The PDK used here is ASAP7 with modified .lib files: the timing, capacitance and power values were changed, while the .lef, .gds and wire RC files are unchanged. All results below are for the modified .lib, and differ from what the original PDK gives.

[src/rtl/serial_lane_packer_if.sv]
// Handshake/bus bundle for serial_lane_packer.
// The serial beat side (I, valid_data_in, ready_data_in) and the packed group side
// (O0..O3, valid_data_out, ready_data_out) travel together.
// With PACKER_LAST_EN defined, last_data_in and lane_count_out are added.
// slave  : the packer's view.
// master : the view of the environment driving beats and consuming groups.
interface serial_lane_packer_if #(
    parameter int WIDTH = 8
);
    logic [WIDTH-1:0] I;
    logic             valid_data_in;
    logic             ready_data_in;
    logic [WIDTH-1:0] O0;
    logic [WIDTH-1:0] O1;
    logic [WIDTH-1:0] O2;
    logic [WIDTH-1:0] O3;
    logic             valid_data_out;
    logic             ready_data_out;
`ifdef PACKER_LAST_EN
    logic             last_data_in;
    logic [2:0]       lane_count_out;

    modport slave (
        input  I, valid_data_in, ready_data_out, last_data_in,
        output ready_data_in, O0, O1, O2, O3, valid_data_out, lane_count_out
    );
    modport master (
        output I, valid_data_in, ready_data_out, last_data_in,
        input  ready_data_in, O0, O1, O2, O3, valid_data_out, lane_count_out
    );
`else
    modport slave (
        input  I, valid_data_in, ready_data_out,
        output ready_data_in, O0, O1, O2, O3, valid_data_out
    );
    modport master (
        output I, valid_data_in, ready_data_out,
        input  ready_data_in, O0, O1, O2, O3, valid_data_out
    );
`endif
endinterface

[src/rtl/serial_lane_packer.sv]
// serial_lane_packer: gathers a serial stream of WIDTH-bit beats into groups of four
// and presents each group on O0..O3 (first beat -> O0) with one valid/ready handshake.
// A fill register collects the next group while the output register is held, so up
// to seven beats can be buffered.
// Optional feature macro: PACKER_LAST_EN. It adds last_data_in, which closes a short
// group early and zero-fills the unused lanes. It also adds lane_count_out, which
// reports the number of lanes used.
module serial_lane_packer #(
    parameter int WIDTH = 8
) (
    input  logic                 CLK,
    input  logic                 RESETN,
    input  logic                 CE,
    serial_lane_packer_if.slave  bus
);
    logic [1:0]       cnt;
    logic [WIDTH-1:0] fill [3];
    logic [WIDTH-1:0] lane [4];
    logic [WIDTH-1:0] lane_nxt [4];
    logic             out_valid;
    logic             completing;
    logic             ready_in;
    logic             in_fire;
    logic             out_fire;
`ifdef PACKER_LAST_EN
    logic [2:0]       lane_count;
`endif

    // Decide whether the beat on I closes the current group.
    always_comb begin
`ifdef PACKER_LAST_EN
        completing = (cnt == 2'd3) || bus.last_data_in;
`else
        completing = (cnt == 2'd3);
`endif
    end

    // Handshake qualifiers. ready_in depends combinationally on ready_data_out,
    // so a full packer can accept its completing beat in the same cycle the
    // held group leaves.
    always_comb begin
        ready_in = CE && (!completing || !out_valid || bus.ready_data_out);
        in_fire  = CE && bus.valid_data_in && ready_in;
        out_fire = CE && out_valid && bus.ready_data_out;
    end

    // Assemble the group that a completing beat would load.
    // Lanes past the current beat are zero; this only occurs for short groups.
    always_comb begin
        lane_nxt[0] = (cnt == 2'd0) ? bus.I : fill[0];
        lane_nxt[1] = (cnt == 2'd1) ? bus.I : (cnt > 2'd1) ? fill[1] : '0;
        lane_nxt[2] = (cnt == 2'd2) ? bus.I : (cnt == 2'd3) ? fill[2] : '0;
        lane_nxt[3] = (cnt == 2'd3) ? bus.I : '0;
    end

    // Fill side: store non-completing beats and advance the count.
    // The count returns to zero only when a group completes.
    always_ff @(posedge CLK or negedge RESETN) begin
        if (!RESETN) begin
            cnt     <= 2'd0;
            fill[0] <= '0;
            fill[1] <= '0;
            fill[2] <= '0;
        end else if (in_fire) begin
            if (completing) begin
                cnt <= 2'd0;
            end else begin
                cnt <= cnt + 2'd1;
                case (cnt)
                    2'd0:    fill[0] <= bus.I;
                    2'd1:    fill[1] <= bus.I;
                    default: fill[2] <= bus.I;
                endcase
            end
        end
    end

    // Output side: a completing beat loads a new group and wins over a
    // simultaneous drain, so there is no bubble. A plain drain only clears valid;
    // the lane values are left holding.
    always_ff @(posedge CLK or negedge RESETN) begin
        if (!RESETN) begin
            out_valid  <= 1'b0;
            lane[0]    <= '0;
            lane[1]    <= '0;
            lane[2]    <= '0;
            lane[3]    <= '0;
`ifdef PACKER_LAST_EN
            lane_count <= 3'd0;
`endif
        end else if (in_fire && completing) begin
            out_valid  <= 1'b1;
            lane[0]    <= lane_nxt[0];
            lane[1]    <= lane_nxt[1];
            lane[2]    <= lane_nxt[2];
            lane[3]    <= lane_nxt[3];
`ifdef PACKER_LAST_EN
            lane_count <= {1'b0, cnt} + 3'd1;
`endif
        end else if (out_fire) begin
            out_valid <= 1'b0;
        end
    end

    assign bus.ready_data_in  = ready_in;
    assign bus.valid_data_out = out_valid;
    assign bus.O0             = lane[0];
    assign bus.O1             = lane[1];
    assign bus.O2             = lane[2];
    assign bus.O3             = lane[3];
`ifdef PACKER_LAST_EN
    assign bus.lane_count_out = lane_count;
`endif
endmodule

[src/flat_wrapper.sv]
// flat-port wrapper written by rule: the top's interface ports become plain ports
module serial_lane_packer_flat 
#(
    parameter int WIDTH = 8
)
  (CLK, RESETN, CE, bus_I, bus_valid_data_in, bus_ready_data_out, bus_ready_data_in, bus_O0, bus_O1, bus_O2, bus_O3, bus_valid_data_out);
  serial_lane_packer_if #(.WIDTH(WIDTH)) bus_i ();
  input  logic CLK;
  input  logic RESETN;
  input  logic CE;
  input wire logic [$bits(bus_i.I)-1:0] bus_I;
  input wire logic [$bits(bus_i.valid_data_in)-1:0] bus_valid_data_in;
  input wire logic [$bits(bus_i.ready_data_out)-1:0] bus_ready_data_out;
  output wire logic [$bits(bus_i.ready_data_in)-1:0] bus_ready_data_in;
  output wire logic [$bits(bus_i.O0)-1:0] bus_O0;
  output wire logic [$bits(bus_i.O1)-1:0] bus_O1;
  output wire logic [$bits(bus_i.O2)-1:0] bus_O2;
  output wire logic [$bits(bus_i.O3)-1:0] bus_O3;
  output wire logic [$bits(bus_i.valid_data_out)-1:0] bus_valid_data_out;
  assign bus_i.I = bus_I;
  assign bus_i.valid_data_in = bus_valid_data_in;
  assign bus_i.ready_data_out = bus_ready_data_out;
  assign bus_ready_data_in = bus_i.ready_data_in;
  assign bus_O0 = bus_i.O0;
  assign bus_O1 = bus_i.O1;
  assign bus_O2 = bus_i.O2;
  assign bus_O3 = bus_i.O3;
  assign bus_valid_data_out = bus_i.valid_data_out;
  serial_lane_packer #(.WIDTH(WIDTH)) u_core (.CLK(CLK), .RESETN(RESETN), .CE(CE), .bus(bus_i));
endmodule
[config.mk]
export PLATFORM = asap7
export DESIGN_NAME = serial_lane_packer_flat
export DESIGN_NICKNAME = d
export VERILOG_FILES = /design/src/rtl/serial_lane_packer_if.sv /design/src/rtl/serial_lane_packer.sv /design/src/flat_wrapper.sv
export SDC_FILE = /design/constraint.sdc
export NUM_CORES = 1
export LEC_CHECK = 0
export BUFFER_PORTS_ARGS = -buffer_cell BUFx2_ASAP7_75t_R
export CORE_MARGIN = 1
export CORE_UTILIZATION = 45
export CORNER = TC
export DETAILED_ROUTE_END_ITERATION = 6
export PLACE_DENSITY = 0.77
export SLEW_MARGIN = 10
export SYNTH_ARGS = -nofsm -noshare
export SYNTH_HDL_FRONTEND = slang
export SYNTH_SLANG_ARGS = --single-unit
export TC_NLDM_LIB_FILES = /design/modified/asap7sc7p5t_AO_RVT_TT_nldm_211120.lib /design/modified/asap7sc7p5t_INVBUF_RVT_TT_nldm_220122.lib /design/modified/asap7sc7p5t_OA_RVT_TT_nldm_211120.lib /design/modified/asap7sc7p5t_SIMPLE_RVT_TT_nldm_211120.lib /design/modified/asap7sc7p5t_SEQ_RVT_TT_nldm_220123.lib
[constraint.sdc]
# times in ps, capacitances in fF
create_clock -name CLK -period 210 [get_ports CLK]
set_input_delay 10.5 -clock CLK [delete_from_list [all_inputs] [get_ports CLK]]
set_output_delay 10.5 -clock CLK [all_outputs]
set_load 5 [all_outputs]
[asap7_excerpts/config.mk]
# From asap7/config.mk (excerpt)
# A value set with ?= is a default, which the design's own settings replace.
export DONT_USE_CELLS          = *x1p*_ASAP7* *xp*_ASAP7*
export DONT_USE_CELLS          += SDF* ICG*
export IO_PLACER_H             ?= M4
export IO_PLACER_V             ?= M5
export MIN_ROUTING_LAYER       ?= M2
export MIN_CLK_ROUTING_LAYER   ?= M4
export MAX_ROUTING_LAYER       ?= M7
[asap7_excerpts/tech.lef]
# From asap7/lef/asap7_tech_1x_201209.lef (excerpt)
LAYER M1
  TYPE ROUTING ;
  DIRECTION VERTICAL ;
  PITCH 0.036 ;
  WIDTH 0.018 ;
END M1
LAYER M2
  TYPE ROUTING ;
  DIRECTION HORIZONTAL ;
  WIDTH 0.018 ;
  PITCH 0.045 0.036 ;
END M2
LAYER M3
  TYPE ROUTING ;
  DIRECTION VERTICAL ;
  PITCH 0.036 ;
  WIDTH 0.018 ;
END M3
LAYER M4
  TYPE ROUTING ;
  DIRECTION HORIZONTAL ;
  PITCH 0.048 ;
  WIDTH 0.024 ;
END M4
LAYER M5
  TYPE ROUTING ;
  DIRECTION VERTICAL ;
  PITCH 0.048 ;
  WIDTH 0.024 ;
END M5
LAYER M6
  TYPE ROUTING ;
  DIRECTION HORIZONTAL ;
  PITCH 0.064 ;
  WIDTH 0.032 ;
END M6
LAYER M7
  TYPE ROUTING ;
  DIRECTION VERTICAL ;
  PITCH 0.064 ;
  WIDTH 0.032 ;
  TYPE ROUTING ;
  DIRECTION VERTICAL ;
END M7
# From asap7/lef/asap7sc7p5t_28_R_1x_220121a.lef (excerpt)
SITE asap7sc7p5t
  CLASS CORE ;
  SIZE 0.054 BY 0.270 ;
END asap7sc7p5t
[asap7_excerpts/setRC.tcl]
# From asap7/setRC.tcl (excerpt)
# kohm/um and fF/um, for estimates until the routed wires are extracted.
set_layer_rc -layer M2 -resistance 4.62311E-02 -capacitance 1.84542E-01
set_layer_rc -layer M3 -resistance 3.63251E-02 -capacitance 1.53955E-01
set_layer_rc -layer M4 -resistance 2.03083E-02 -capacitance 1.89434E-01
set_layer_rc -layer M5 -resistance 1.93005E-02 -capacitance 1.71593E-01
set_layer_rc -layer M6 -resistance 1.18619E-02 -capacitance 1.76146E-01
set_layer_rc -layer M7 -resistance 1.25311E-02 -capacitance 1.47030E-01
set_wire_rc -signal -resistance 3.23151E-02 -capacitance 1.73323E-01
set_wire_rc -clock -resistance 5.13971E-02 -capacitance 1.44549E-01
[asap7_excerpts/modified/cells.lib]
/* Modified .lib (not the original ASAP7 values) */
/* An excerpt, not the whole library; the values are the modified ones that the flow read. Cells:
   for some kinds of gate, the type with the most instances after synthesis. It also covers part of
   the worst setup path after synthesis. Delay tables are given for some arcs of that path, cut to
   the rows and columns near its slews and loads. Further tables are examples, with their first few
   index points only. All files have the units and conditions of the first. Other cells, attributes
   and tables are omitted. */
/* /design/modified/asap7sc7p5t_AO_RVT_TT_nldm_211120.lib (modified) */
library (asap7sc7p5t_AO_RVT_TT_nldm_211120) {
  delay_model : table_lookup;
  capacitive_load_unit (1,ff);
  leakage_power_unit : "1pW";
  time_unit : "1ps";
  voltage_unit : "1V";
  input_threshold_pct_fall : 50;
  input_threshold_pct_rise : 50;
  nom_voltage : 0.7;
  output_threshold_pct_fall : 50;
  output_threshold_pct_rise : 50;
  slew_lower_threshold_pct_fall : 10;
  slew_lower_threshold_pct_rise : 10;
  slew_upper_threshold_pct_fall : 90;
  slew_upper_threshold_pct_rise : 90;
  lu_table_template (delay_template_7x7_x1) {
    variable_1 : input_net_transition;
    variable_2 : total_output_net_capacitance;
  }
  cell (AO21x1_ASAP7_75t_R) {
    area : 0.08748;
    leakage_power () {
      value : 112.84;
    }
    pin (Y) {
      direction : output;
      function : "(A1 * A2) + (B)";
    }
    pin (A1) {
      direction : input;
      capacitance : 0.628308;
      rise_capacitance : 0.628308;
      fall_capacitance : 0.618651;
    }
    pin (A2) {
      direction : input;
      capacitance : 0.644123;
      rise_capacitance : 0.644123;
      fall_capacitance : 0.643659;
    }
    pin (B) {
      direction : input;
      capacitance : 0.644933;
      rise_capacitance : 0.637896;
      fall_capacitance : 0.644933;
    }
  }
  cell (AOI21x1_ASAP7_75t_R) {
    area : 0.11664;
    pin (Y) {
      direction : output;
      function : "(!A1 * !B) + (!A2 * !B)";
      timing () {
        related_pin : "A2";
        timing_sense : negative_unate;
        timing_type : combinational;
        cell_rise (delay_template_7x7_x1) {
          index_1 ("10, 20");
          index_2 ("0.72, 1.44, 2.88");
          values ( \
            "6.27734, 7.8239, 10.8522", \
            "7.6228, 9.27164, 12.3213" \
          );
        }
      }
    }
    pin (A1) {
      direction : input;
      capacitance : 1.25715;
      rise_capacitance : 1.24168;
      fall_capacitance : 1.25715;
    }
    pin (A2) {
      direction : input;
      capacitance : 1.08852;
      rise_capacitance : 1.08852;
      fall_capacitance : 1.08759;
    }
    pin (B) {
      direction : input;
      capacitance : 1.28184;
      rise_capacitance : 1.28184;
      fall_capacitance : 1.27961;
    }
  }
}
/* /design/modified/asap7sc7p5t_INVBUF_RVT_TT_nldm_220122.lib (modified) */
library (asap7sc7p5t_INVBUF_RVT_TT_nldm_211120) {
  lu_table_template (delay_template_7x7_x1) {
    variable_1 : input_net_transition;
    variable_2 : total_output_net_capacitance;
  }
  power_lut_template (power_template_7x7_x1) {
    variable_1 : input_transition_time;
    variable_2 : total_output_net_capacitance;
  }
  cell (BUFx3_ASAP7_75t_R) {
    area : 0.08748;
    leakage_power () {
      value : 286.49;
    }
    pin (Y) {
      direction : output;
      function : "A";
      timing () {
        related_pin : "A";
        timing_sense : positive_unate;
        timing_type : combinational;
        cell_fall (delay_template_7x7_x1) {
          index_1 ("40, 80");
          index_2 ("5.76, 11.52");
          values ( \
            "24.0925, 28.7807", \
            "30.3752, 35.2237" \
          );
        }
      }
    }
    pin (A) {
      direction : input;
      capacitance : 0.843651;
      rise_capacitance : 0.843651;
      fall_capacitance : 0.843618;
    }
  }
  cell (BUFx4f_ASAP7_75t_R) {
    area : 0.11664;
    pin (Y) {
      direction : output;
      function : "A";
      timing () {
        related_pin : "A";
        timing_sense : positive_unate;
        timing_type : combinational;
        cell_fall (delay_template_7x7_x1) {
          index_1 ("20, 40");
          index_2 ("5.76, 11.52, 23.04");
          values ( \
            "18.1586, 21.8039, 28.555", \
            "22.5982, 26.3126, 33.1173" \
          );
        }
      }
    }
    pin (A) {
      direction : input;
      capacitance : 1.34561;
      rise_capacitance : 1.34561;
      fall_capacitance : 1.34502;
    }
  }
  cell (INVx1_ASAP7_75t_R) {
    area : 0.04374;
    leakage_power () {
      value : 55.2515;
    }
    pin (Y) {
      direction : output;
      function : "!A";
      timing () {
        related_pin : "A";
        timing_sense : negative_unate;
        timing_type : combinational;
        cell_rise (delay_template_7x7_x1) {
          index_1 ("5, 10, 20");
          index_2 ("0.72, 1.44, 2.88");
          values ( \
            "5.59479, 7.97141, 12.6162", \
            "7.04648, 9.40888, 14.0234", \
            "9.39049, 12.3676, 17.1433" \
          );
        }
      }
      internal_power () {
        related_pin : "A";
        rise_power (power_template_7x7_x1) {
          index_1 ("5, 10, 20");
          index_2 ("0.72, 1.44, 2.88");
          values ( \
            "0.173854, 0.178403, 0.181476", \
            "0.166219, 0.17051, 0.171825", \
            "0.163542, 0.166255, 0.171647" \
          );
        }
      }
    }
    pin (A) {
      direction : input;
      capacitance : 0.632327;
      rise_capacitance : 0.632327;
      fall_capacitance : 0.63204;
    }
  }
}
/* /design/modified/asap7sc7p5t_OA_RVT_TT_nldm_211120.lib (modified) */
library (asap7sc7p5t_OA_RVT_TT_nldm_211120) {
  lu_table_template (delay_template_7x7_x1) {
    variable_1 : input_net_transition;
    variable_2 : total_output_net_capacitance;
  }
  cell (OA21x2_ASAP7_75t_R) {
    area : 0.10206;
    leakage_power () {
      value : 142.258;
    }
    pin (Y) {
      direction : output;
      function : "(A1 * B) + (A2 * B)";
      timing () {
        related_pin : "A1";
        timing_sense : positive_unate;
        timing_type : combinational;
        cell_rise (delay_template_7x7_x1) {
          index_1 ("5, 10");
          index_2 ("1.44, 2.88");
          values ( \
            "21.4556, 25.207", \
            "23.0026, 26.7514" \
          );
        }
      }
    }
    pin (A1) {
      direction : input;
      capacitance : 0.538043;
      rise_capacitance : 0.530731;
      fall_capacitance : 0.538043;
    }
    pin (A2) {
      direction : input;
      capacitance : 0.567344;
      rise_capacitance : 0.566406;
      fall_capacitance : 0.567344;
    }
    pin (B) {
      direction : input;
      capacitance : 0.555474;
      rise_capacitance : 0.555474;
      fall_capacitance : 0.548158;
    }
  }
}
/* /design/modified/asap7sc7p5t_SIMPLE_RVT_TT_nldm_211120.lib (modified) */
library (asap7sc7p5t_SIMPLE_RVT_TT_nldm_211120) {
  lu_table_template (delay_template_7x7_x1) {
    variable_1 : input_net_transition;
    variable_2 : total_output_net_capacitance;
  }
  power_lut_template (power_template_7x7_x1) {
    variable_1 : input_transition_time;
    variable_2 : total_output_net_capacitance;
  }
  cell (AND4x1_ASAP7_75t_R) {
    area : 0.10206;
    leakage_power () {
      value : 115.16;
    }
    pin (Y) {
      direction : output;
      function : "(A * B * C * D)";
      timing () {
        related_pin : "A";
        timing_sense : positive_unate;
        timing_type : combinational;
        cell_rise (delay_template_7x7_x1) {
          index_1 ("5, 10, 20");
          index_2 ("0.72, 1.44, 2.88");
          values ( \
            "25.3596, 29.3316, 36.0533", \
            "26.4465, 30.4525, 37.1246", \
            "28.9627, 32.9306, 39.6294" \
          );
        }
      }
      internal_power () {
        related_pin : "D";
        rise_power (power_template_7x7_x1) {
          index_1 ("5, 10, 20");
          index_2 ("0.72, 1.44");
          values ( \
            "0.0879848, 0.0911", \
            "0.085205, 0.0882332", \
            "0.0814914, 0.0843843" \
          );
        }
      }
    }
    pin (A) {
      direction : input;
      capacitance : 0.778952;
      rise_capacitance : 0.777437;
      fall_capacitance : 0.778952;
    }
    pin (B) {
      direction : input;
      capacitance : 0.723803;
      rise_capacitance : 0.723803;
      fall_capacitance : 0.708931;
    }
    pin (C) {
      direction : input;
      capacitance : 0.719588;
      rise_capacitance : 0.719588;
      fall_capacitance : 0.702278;
    }
    pin (D) {
      direction : input;
      capacitance : 0.74379;
      rise_capacitance : 0.74379;
      fall_capacitance : 0.726791;
    }
  }
  cell (NAND2x1_ASAP7_75t_R) {
    area : 0.08748;
    leakage_power () {
      value : 94.8849;
    }
    pin (Y) {
      direction : output;
      function : "(!A) + (!B)";
      timing () {
        related_pin : "A";
        timing_sense : negative_unate;
        timing_type : combinational;
        cell_rise (delay_template_7x7_x1) {
          index_1 ("5, 10");
          index_2 ("0.72, 1.44");
          values ( \
            "7.67905, 9.87256", \
            "8.94845, 11.214" \
          );
        }
      }
    }
    pin (A) {
      direction : input;
      capacitance : 1.37635;
      rise_capacitance : 1.37635;
      fall_capacitance : 1.32602;
    }
    pin (B) {
      direction : input;
      capacitance : 1.37656;
      rise_capacitance : 1.37449;
      fall_capacitance : 1.37656;
    }
  }
  cell (NOR2x1_ASAP7_75t_R) {
    area : 0.08748;
    leakage_power () {
      value : 73.0359;
    }
    pin (Y) {
      direction : output;
      function : "(!A * !B)";
      timing () {
        related_pin : "A";
        timing_sense : negative_unate;
        timing_type : combinational;
        cell_rise (delay_template_7x7_x1) {
          index_1 ("5, 10, 20");
          index_2 ("0.72, 1.44, 2.88");
          values ( \
            "7.12204, 9.27502, 13.5164", \
            "8.27587, 10.4459, 14.7093", \
            "10.1078, 12.5224, 16.8088" \
          );
        }
      }
    }
    pin (A) {
      direction : input;
      capacitance : 1.41192;
      rise_capacitance : 1.35888;
      fall_capacitance : 1.41192;
    }
    pin (B) {
      direction : input;
      capacitance : 1.43422;
      rise_capacitance : 1.43422;
      fall_capacitance : 1.43074;
    }
  }
  cell (OR4x2_ASAP7_75t_R) {
    area : 0.11664;
    pin (Y) {
      direction : output;
      function : "(A) + (B) + (C) + (D)";
      timing () {
        related_pin : "B";
        timing_sense : positive_unate;
        timing_type : combinational;
        cell_fall (delay_template_7x7_x1) {
          index_1 ("10, 20");
          index_2 ("2.88, 5.76, 11.52");
          values ( \
            "29.3321, 33.7647, 40.9699", \
            "30.6188, 35.0636, 42.2689" \
          );
        }
      }
    }
    pin (A) {
      direction : input;
      capacitance : 0.831953;
      rise_capacitance : 0.831953;
      fall_capacitance : 0.830532;
    }
    pin (B) {
      direction : input;
      capacitance : 0.772208;
      rise_capacitance : 0.755801;
      fall_capacitance : 0.772208;
    }
    pin (C) {
      direction : input;
      capacitance : 0.767654;
      rise_capacitance : 0.751723;
      fall_capacitance : 0.767654;
    }
    pin (D) {
      direction : input;
      capacitance : 0.792033;
      rise_capacitance : 0.774809;
      fall_capacitance : 0.792033;
    }
  }
  cell (OR5x1_ASAP7_75t_R) {
    area : 0.11664;
    leakage_power () {
      value : 64.5306;
    }
    pin (Y) {
      direction : output;
      function : "(A) + (B) + (C) + (D) + (E)";
    }
    pin (A) {
      direction : input;
      capacitance : 0.723325;
      rise_capacitance : 0.723325;
      fall_capacitance : 0.721416;
    }
    pin (B) {
      direction : input;
      capacitance : 0.657534;
      rise_capacitance : 0.641418;
      fall_capacitance : 0.657534;
    }
    pin (C) {
      direction : input;
      capacitance : 0.655208;
      rise_capacitance : 0.638631;
      fall_capacitance : 0.655208;
    }
    pin (D) {
      direction : input;
      capacitance : 0.65609;
      rise_capacitance : 0.639857;
      fall_capacitance : 0.65609;
    }
    pin (E) {
      direction : input;
      capacitance : 0.708322;
      rise_capacitance : 0.690913;
      fall_capacitance : 0.708322;
    }
  }
  cell (TIEHIx1_ASAP7_75t_R) {
    area : 0.04374;
    leakage_power () {
      value : 0.780381;
    }
    pin (H) {
      direction : output;
      function : "1";
    }
  }
  cell (XNOR2x1_ASAP7_75t_R) {
    area : 0.17496;
    leakage_power () {
      value : 197.496;
    }
    pin (Y) {
      direction : output;
      function : "(A * B) + (!A * !B)";
      timing () {
        related_pin : "A";
        timing_sense : positive_unate;
        timing_type : combinational;
        when : "B";
        cell_rise (delay_template_7x7_x1) {
          index_1 ("5, 10, 20");
          index_2 ("0.72, 1.44");
          values ( \
            "11.2456, 12.5133", \
            "12.0831, 13.2951", \
            "13.9094, 15.1153" \
          );
        }
      }
    }
    pin (A) {
      direction : input;
      capacitance : 2.00582;
      rise_capacitance : 1.962;
      fall_capacitance : 2.00582;
    }
    pin (B) {
      direction : input;
      capacitance : 2.00158;
      rise_capacitance : 1.98718;
      fall_capacitance : 2.00158;
    }
  }
}
/* /design/modified/asap7sc7p5t_SEQ_RVT_TT_nldm_220123.lib (modified) */
library (asap7sc7p5t_SEQ_RVT_TT_nldm_220123) {
  lu_table_template (delay_template_7x7) {
    variable_1 : input_net_transition;
    variable_2 : total_output_net_capacitance;
  }
  power_lut_template (passive_power_template_7x1) {
    variable_1 : input_transition_time;
  }
  cell (DFFASRHQNx1_ASAP7_75t_R) {
    area : 0.37908;
    leakage_power () {
      value : 349.152;
    }
    pin (QN) {
      direction : output;
      function : "IQN";
      timing () {
        related_pin : "CLK";
        timing_sense : non_unate;
        timing_type : rising_edge;
        cell_fall (delay_template_7x7) {
          index_1 ("5, 10");
          index_2 ("2.88, 5.76");
          values ( \
            "63.1831, 75.8066", \
            "64.8087, 77.432" \
          );
        }
      }
    }
    pin (CLK) {
      direction : input;
      capacitance : 0.652688;
      rise_capacitance : 0.652688;
      fall_capacitance : 0.650145;
      internal_power () {
        when : "(!D * !RESETN * !SETN * !QN)";
        rise_power (passive_power_template_7x1) {
          index_1 ("5, 10");
          values ( \
            "0.440573, 0.435778" \
          );
        }
      }
    }
    pin (D) {
      direction : input;
      capacitance : 0.791967;
      rise_capacitance : 0.791967;
      fall_capacitance : 0.787845;
    }
    pin (RESETN) {
      direction : input;
      capacitance : 1.0431;
      rise_capacitance : 1.0431;
      fall_capacitance : 1.03963;
    }
    pin (SETN) {
      direction : input;
      capacitance : 1.52202;
      rise_capacitance : 1.51891;
      fall_capacitance : 1.52202;
    }
    ff (IQN,IQNN) {
      clear : "!SETN";
      clocked_on : "CLK";
      next_state : "!D";
      preset : "!RESETN";
    }
  }
}
(results with the modified .lib)
# After elaboration in Yosys (flattened, before gate mapping)
# Cells that the tools add are included.
[op_classes] magnitude_cmp=1 n_bitwise=2 mux=9 n_addsub=1 n_eq_ne=3 n_reduce_logical=16
[ops] cell="$mux 8" count=6
[ops] cell="$logic_and 1x1->1" count=6
[ops] cell="$reduce_and 3->1" count=2
[ops] cell="$eq 2x2->1 const B" count=2
[ops] cell="$add 2x1->2 const B" count=1
[ops] cell="$eq 2x1->1 const B" count=1
[ops] cell="$gt 2x1->1 const B" count=1
[ops] cell="$logic_not 1->1" count=2
[ops] cell="$logic_not 2->1" count=1
[ops] cell="$logic_or 1x1->1" count=2
[ops] cell="$mux 1" count=2
[ops] cell="$mux 2" count=1
[ops] cell="$not 1->1" count=2
[ops] cell="$reduce_and 2->1" count=1
[ops] cell="$reduce_bool 2->1" count=1
[ops] cell="$reduce_or 2->1" count=1
[word_totals] register_bits=59 wordCells=41 out_inout_bits=34

# Depth between registers and ports, before layout
[depth] ltp_word=8 mapped_depth=5

# Least setup slack after synthesis
# Ideal clock, no wire load.
[synth_path] kind="flip-flop to flip-flop" from="reg u_core.cnt[0]" to="reg u_core.lane, in the netlist u_core.bus.O0[6]" required_ps=192.3 stages_incl_launch_ff=5 path_buffers=2 arrival_time_ps=164.3 setup_slack_ps=28.0 setup_ps=17.7 synth_period_minus_slack_ps=182.0 cell_sequence="DFFASRHQNx1 > BUFx3 > OR4x2 > BUFx4f > AOI21x1"
[synth_between] elab_chain_cells=7 word_cells_on_any_way=9 cone_classes="eq/ne (1); mux (1); reduce/logical (7)"
[synth_rtl] item="from (decl)" line="serial_lane_packer.sv:16" source="logic [1:0] cnt;"
[synth_rtl] item="from (signal assigned)" line="serial_lane_packer.sv:68" source="cnt <= cnt + 2'd1;"
[synth_rtl] item="$eq 2x2->1" line="serial_lane_packer.sv:34" source="completing = (cnt == 2'd3);"
[synth_rtl] item="$logic_not 1->1" line="serial_lane_packer.sv:42" source="ready_in = CE && (!completing || !out_valid || bus.ready_data_out);"
[synth_rtl] item="$logic_or 1x1->1 (2 in a row)" line="serial_lane_packer.sv:42"
[synth_rtl] item="$logic_and 1x1->1" line="serial_lane_packer.sv:42"
[synth_rtl] item="$logic_and 1x1->1" line="serial_lane_packer.sv:43" source="in_fire = CE && bus.valid_data_in && ready_in;"
[synth_rtl] item="$logic_and 1x1->1" line="serial_lane_packer.sv:91" source="end else if (in_fire && completing) begin"
[synth_rtl] item="to (decl)" line="serial_lane_packer.sv:18" source="logic [WIDTH-1:0] lane [4];"
# Parallel ways exist; a longest one is shown, timed or not.
# A chain may end at the register's enable or synchronous reset.

# Worst setup path in the final report
[layout_path] from="reg u_core.cnt[1]" to="reg u_core.fill[18] (netlist bit)"
[layout_between] elab_chain_cells=7 word_cells_on_any_way=10 cone_classes="eq/ne (1); mux (1); bitwise (1); reduce/logical (7)"
[layout_rtl] item="$eq 2x2->1" line="serial_lane_packer.sv:34"
[layout_rtl] item="$logic_not 1->1" line="serial_lane_packer.sv:42"
[layout_rtl] item="$logic_or 1x1->1 (2 in a row)" line="serial_lane_packer.sv:42"
[layout_rtl] item="$logic_and 1x1->1" line="serial_lane_packer.sv:42"
[layout_rtl] item="$logic_and 1x1->1" line="serial_lane_packer.sv:43"
[layout_rtl] item="$reduce_and 2->1 (no line)"
[layout_rtl] item="to (decl)" line="serial_lane_packer.sv:17" source="logic [WIDTH-1:0] fill [3];"
# Parallel ways exist; a longest one is shown, timed or not.

# Cells and area after synthesis, for the excerpt's cell types
[synth_cells_by_type] cell_type="DFFASRHQNx1" count=59 area_um2=22.366
[synth_cells_by_type] cell_type="INVx1" count=51 area_um2=2.231
[synth_cells_by_type] cell_type="AND4x1" count=41 area_um2=4.184
[synth_cells_by_type] cell_type="AO21x1" count=25 area_um2=2.187
[synth_cells_by_type] cell_type="AOI21x1" count=18 area_um2=2.100
[synth_cells_by_type] cell_type="OA21x2" count=10 area_um2=1.021
[synth_cells_by_type] cell_type="BUFx3" count=9 area_um2=0.787
[synth_cells_by_type] cell_type="OR5x1" count=8 area_um2=0.933
[synth_cells_by_type] cell_type="NOR2x1" count=7 area_um2=0.612
[synth_cells_by_type] cell_type="BUFx4f" count=2 area_um2=0.233
[synth_cells_by_type] cell_type="NAND2x1" count=2 area_um2=0.175
[synth_cells_by_type] cell_type="XNOR2x1" count=1 area_um2=0.175
[synth_cells_by_type] cell_type="OR4x2" count=1 area_um2=0.117
[synth_cells_by_type] cell_type="TIEHIx1" count=1 area_um2=0.044
[synth_cells_by_type] cell_type="other types (13)" count=24 area_um2=2.712
[synth_cells_by_type] cell_type="all cells" count=259 area_um2=39.876

# Worst setup path after synthesis, arc by arc
# Ideal clock, no wire load.
[synth_launch] kind="flip-flop to flip-flop" launch_clk_at_ps=0.0
[synth_path_arcs] cell_type="DFFASRHQNx1" pins="CLK->QN" edge_in_out="rise->fall" in_slew_ps=0.0 output_load_fF=5.65 cell_delay_ps=73.7
[synth_path_arcs] cell_type="BUFx3" pins="A->Y" edge_in_out="fall->fall" in_slew_ps=52.4 output_load_fF=6.86 cell_delay_ps=26.9
[synth_path_arcs] cell_type="OR4x2" pins="B->Y" edge_in_out="fall->fall" in_slew_ps=14.8 output_load_fF=6.18 cell_delay_ps=34.9
[synth_path_arcs] cell_type="BUFx4f" pins="A->Y" edge_in_out="fall->fall" in_slew_ps=20.6 output_load_fF=10.88 cell_delay_ps=21.5
[synth_path_arcs] cell_type="AOI21x1" pins="A2->Y" edge_in_out="fall->rise" in_slew_ps=16.0 output_load_fF=0.79 cell_delay_ps=7.2
[synth_capture] arrival_time_ps=164.3 required_ps=192.3 setup_slack_ps=28.0

(results with the modified .lib)
==> impl_summary.log <==
INFO  metric synth_sequential_area_ratio = 56.1%
INFO  metric worst_setup_hold_path_clk_slew = 26 ps
INFO  metric sinks_on_the_clock_net = 59
INFO  metric setup.worst_path.end_class = register
INFO  metric report.final.hold_viol_count = 4
INFO  metric synth-warning-count = 1
INFO  metric yosysTopAreaCellShare = 56.1%
INFO  metric globalRoute.totalOverflow = 0
INFO  metric yosys.area.top_type = DFFASRHQNx1_ASAP7_75t_R
INFO  metric synthFlopType = DFFASRHQNx1_ASAP7_75t_R
INFO  metric max_freq = 4.95 GHz
INFO  metric fp.dieW = 11.4 um
INFO  metric detailedRoute.firstPassIterationCount = 4
INFO  metric design.final.nets = 417
INFO  metric total_count_of_max_transition_violations_in_the_final_report = 0
INFO  metric path_cells = BUFx3, BUFx3, AND4x1, BUFx3, AO21x2
INFO  metric fin_skew = 4.31 ps
INFO  metric drc_errors = 0
INFO  metric max-clock-path-buffers = 2
INFO  metric routability_congestion_estimate = 0.563
INFO  metric power_frac_comb = 41.0%
INFO  metric worst_slew_pin_slew = 87.0 ps
INFO  metric grt.total_usage = 7.55%
INFO  metric synthesis.instances = 259
INFO  metric main_area_contributors_after_synthesis = DFFASRHQNx1_ASAP7_75t_R, AND4x1_ASAP7_75t_R, INVx1_ASAP7_75t_R
INFO  metric power_per_cell_area = 42,600 nW/um^2
INFO  metric postSynthAreaPerCell = 0.154 sq um
INFO  metric power.sequential.fraction = 47.5%
INFO  metric post_synth_and_or_nand_nor_area_fraction = 17.7%
INFO  metric areaGrowthSynthToFinish = 28.2%
INFO  metric fraction_of_the_mapped_netlist_area_in_adder_cells = 0%
INFO  metric cell_internal_pwr = 1.43 mW
INFO  metric post-route-min-period = 202 ps
INFO  metric post_synth_most_frequent_cells = DFFASRHQNx1_ASAP7_75t_R, INVx1_ASAP7_75t_R, AND4x1_ASAP7_75t_R
INFO  metric cap_violations = 0
INFO  metric critPathSlowestCell = DFFASRHQNx1_ASAP7_75t_R
INFO  metric cts_tree = done
INFO  metric timing.critical_path.max_delay_family = buffers and inverters
INFO  metric dpl.hpwl = 537 um
INFO  metric totalPowerFinal = 2.18 mW
INFO  metric timing.critical_path.required = 241 ps
INFO  metric io_pins = 47
INFO  metric num_vias = 2,902
INFO  metric synth-compound-area-share = 15.1%
INFO  metric h-tree-depth = 3
INFO  metric drt_first_iter_violations = 106
INFO  metric synth-xor-area-share = 0.439%
INFO  metric totalWireLength = 808 um
INFO  metric crit_path_frequent_cell = BUFx3_ASAP7_75t_R
INFO  metric irDropWorstVdd = 10.4 mV
INFO  metric antenna_cells = 0
INFO  metric grt_pass1_wl = 1280 um
INFO  metric cts_made_buffers = 9
INFO  metric worst_ep_arrival_time = 233 ps
INFO  metric crit_buf_inv = 3
INFO  metric average_routed_wire_per_standard_cell = 1.70 um
INFO  metric worst_slew_margin_rel = 72.8%
INFO  metric number_of_global_route_vias_before_repair = 2,749
INFO  metric ys_seq_elements = 59
INFO  metric core_area = 85.8 sq um
INFO  metric violated_checks = hold timing
INFO  metric cpPeakStageDelay = 63 ps
INFO  metric power.static_leakage = 38.0 nW
INFO  metric routed-wl-m3 = 415 um
INFO  metric insertion_delay = 47 ps
INFO  metric wl_m2 = 274 um
INFO  metric floorplan.initialDensity = 46.5%
INFO  metric synth_most_common_cell = DFFASRHQNx1_ASAP7_75t_R
INFO  metric net-switching-power = 0.746 mW
INFO  metric vias_per_cell = 6.10
INFO  metric remaining_number_of_nets_flagged_by_the_antenna_check_after_routing = 0
INFO  metric yosys.cell_types.count = 27
INFO  metric worstSetupPathType = reg2reg
INFO  metric synthArstFlopShare = 100%
INFO  metric combinational_family_with_the_most_area_after_synthesis = simple AND/OR/NAND/NOR gates
INFO  metric worstHoldPathType = in2async
INFO  metric die-height = 11.4 um
INFO  metric crit_path_max_fanout = 14
INFO  metric wl_m4 = 75 um
INFO  metric rsz0062_at_grt = false
INFO  metric port_buffers = 46
INFO  metric hold_ws = -1.75 ps
INFO  metric grt_max_degree = 40
INFO  metric die_area = 130 sq um
INFO  metric drive_above_1_share = 32.6%
INFO  metric row_count = 34
INFO  metric clockRootBuffer = BUFx2_ASAP7_75t_R
INFO  metric outcome = finished with violations
INFO  metric timing.setup.tns = 0 ps
INFO  metric power.clock.fraction = 11.5%
INFO  metric final_setup_violation_count = 0
INFO  metric swShare = 34.2%
INFO  metric syn_area = 39.9 sq um
INFO  metric post-route-period-util = 96.1%
INFO  metric cp-start-kind = register
-- power groups by stage --
| stage | logic (mW) | clock network, mW | registers, mW |
|---|---|---|---|
| 2_1_floorplan | 0.648 | 0 | 1.05 |
| 3_3_place_gp | 0.831 | 0 | 1.06 |
| 3_5_place_dp | 0.837 | 0 | 1.06 |
| 4_1_cts | 0.883 | 0.250 | 1.04 |
| 5_1_grt | 0.925 | 0.260 | 1.04 |
| 6_report | 0.893 | 0.249 | 1.04 |
-- final cells by class --
class / instances / area (sq um)
tap: 68 / 1.98
timing repair buffer: 93 / 7.26
clock inverter: 3 / 0.190
multi-input combinational: 129 / 13.4
tie: 59 / 2.58
clock buffer: 12 / 1.01
fill: 449 / 34.6
inverter: 53 / 2.35
sequential: 59 / 22.4
-- path summary, 6_finish.rpt --
| check | start | end | slack, ps | depth (start not counted) |
|---|---|---|---|---|
| worst max register to register | u_core.cnt[1]$_DFFE_PN0P_ | u_core.fill[18]$_DFFE_PN0P_ | 8 | 5 |
| worst min-delay path | RESETN | u_core.bus.O0[1]$_DFFE_PN0P_ | -2 | 5 |
| min in group CLK | CE | u_core.bus.valid_data_out$_DFFE_PN0P_ | 3 | 5 |
| worst min register to register | u_core.bus.O0[1]$_DFFE_PN0P_ | u_core.bus.O0[1]$_DFFE_PN0P_ | 49 | 1 |
| worst max-delay path | u_core.cnt[1]$_DFFE_PN0P_ | u_core.fill[18]$_DFFE_PN0P_ | 8 | 5 |
| max in group asynchronous | RESETN | u_core.fill[5]$_DFFE_PN0P_ | 166 | 5 |
-- cells in the final DEF (no fill, tap or decap), types with 2 or more instances in the layout --
master / count
AND4x1_ASAP7_75t_R: 41
OR5x1_ASAP7_75t_R: 8
BUFx6f_ASAP7_75t_R: 4
DFFASRHQNx1_ASAP7_75t_R: 59
AO21x1_ASAP7_75t_R: 25
INVx3_ASAP7_75t_R: 2
AOI21x1_ASAP7_75t_R: 18
NAND2x1_ASAP7_75t_R: 2
AO21x2_ASAP7_75t_R: 6
NOR2x1_ASAP7_75t_R: 7
TIEHIx1_ASAP7_75t_R: 59
OA21x2_ASAP7_75t_R: 10
BUFx2_ASAP7_75t_R: 87
BUFx4f_ASAP7_75t_R: 4
INVx1_ASAP7_75t_R: 52
OR3x1_ASAP7_75t_R: 2
INVx2_ASAP7_75t_R: 2
NOR2x2_ASAP7_75t_R: 2
BUFx3_ASAP7_75t_R: 10
-- routing by layer --
| metal | vias to the layer above | track usage, % | share of wire [%] |
|---|---|---|---|
| M1 | 1111 | - | - |
| M5 | 0 | 3.95 | 5.1 |
| M6 | 0 | 0 | 0 |
| M2 | 1557 | 15.5 | 34 |
| M3 | 185 | 15.4 | 51 |
| M7 | - | 0 | 0 |
| M4 | 49 | 2.19 | 9.3 |
-- kinds of logic (layout without fill, tap and decap cells) --
group                     after synthesis  in the layout
DFF                                    59             59
buffers and inverters                  71            161
other                                   1             59
and+or+nand+nor                        67             68
AOI/OAI and AO/OA                      60             60
xor gates and xnor gates                1              1
-- state kept, by name (all words and copies together) (netlist names) --
register                   flops
u_core.bus.O0                  8
u_core.bus.valid_data_out      1
u_core.cnt                     2
u_core.fill                   24
u_core.bus.O1                  8
u_core.bus.O2                  8
u_core.bus.O3                  8
-- what timing repair did --
action	4_1_cts	5_1_grt
pin swaps	1	1
endpoints found under the hold margin	53	0
gates resized for setup	1	0
setup buffers	4	1
endpoints found under the setup margin	1	22
gates cloned	0	1
hold buffers	32	0
-- worst register-to-register path, stage delays in order (launching register included) --
cell	delay, ps
DFFASRHQNx1_ASAP7_75t_R	63
BUFx3_ASAP7_75t_R	17
BUFx3_ASAP7_75t_R	16
AND4x1_ASAP7_75t_R	40
BUFx3_ASAP7_75t_R	31
AO21x2_ASAP7_75t_R	19
-- stage by stage --
| step | instance area [sq um] | hold WS, ps | setup slack (ps) | utilization (%) | std cells |
|---|---|---|---|---|---|
| after detailed placement | 47.0 | 23.5 | 4.81 | 54.8 | 423 |
| after floorplan | 42.4 | -9.39 | 28.0 | - | 317 |
| final | 51.1 | -1.75 | 8.16 | 59.6 | 476 |
| after CTS | 50.9 | 0.0248 | 1.43 | 59.4 | 474 |
| after global placement | 47.0 | 23.0 | 7.03 | 54.8 | 423 |
| after global routing | 51.1 | 0.498 | 5.45 | 59.6 | 476 |
(Power assumes the default switching activity.)
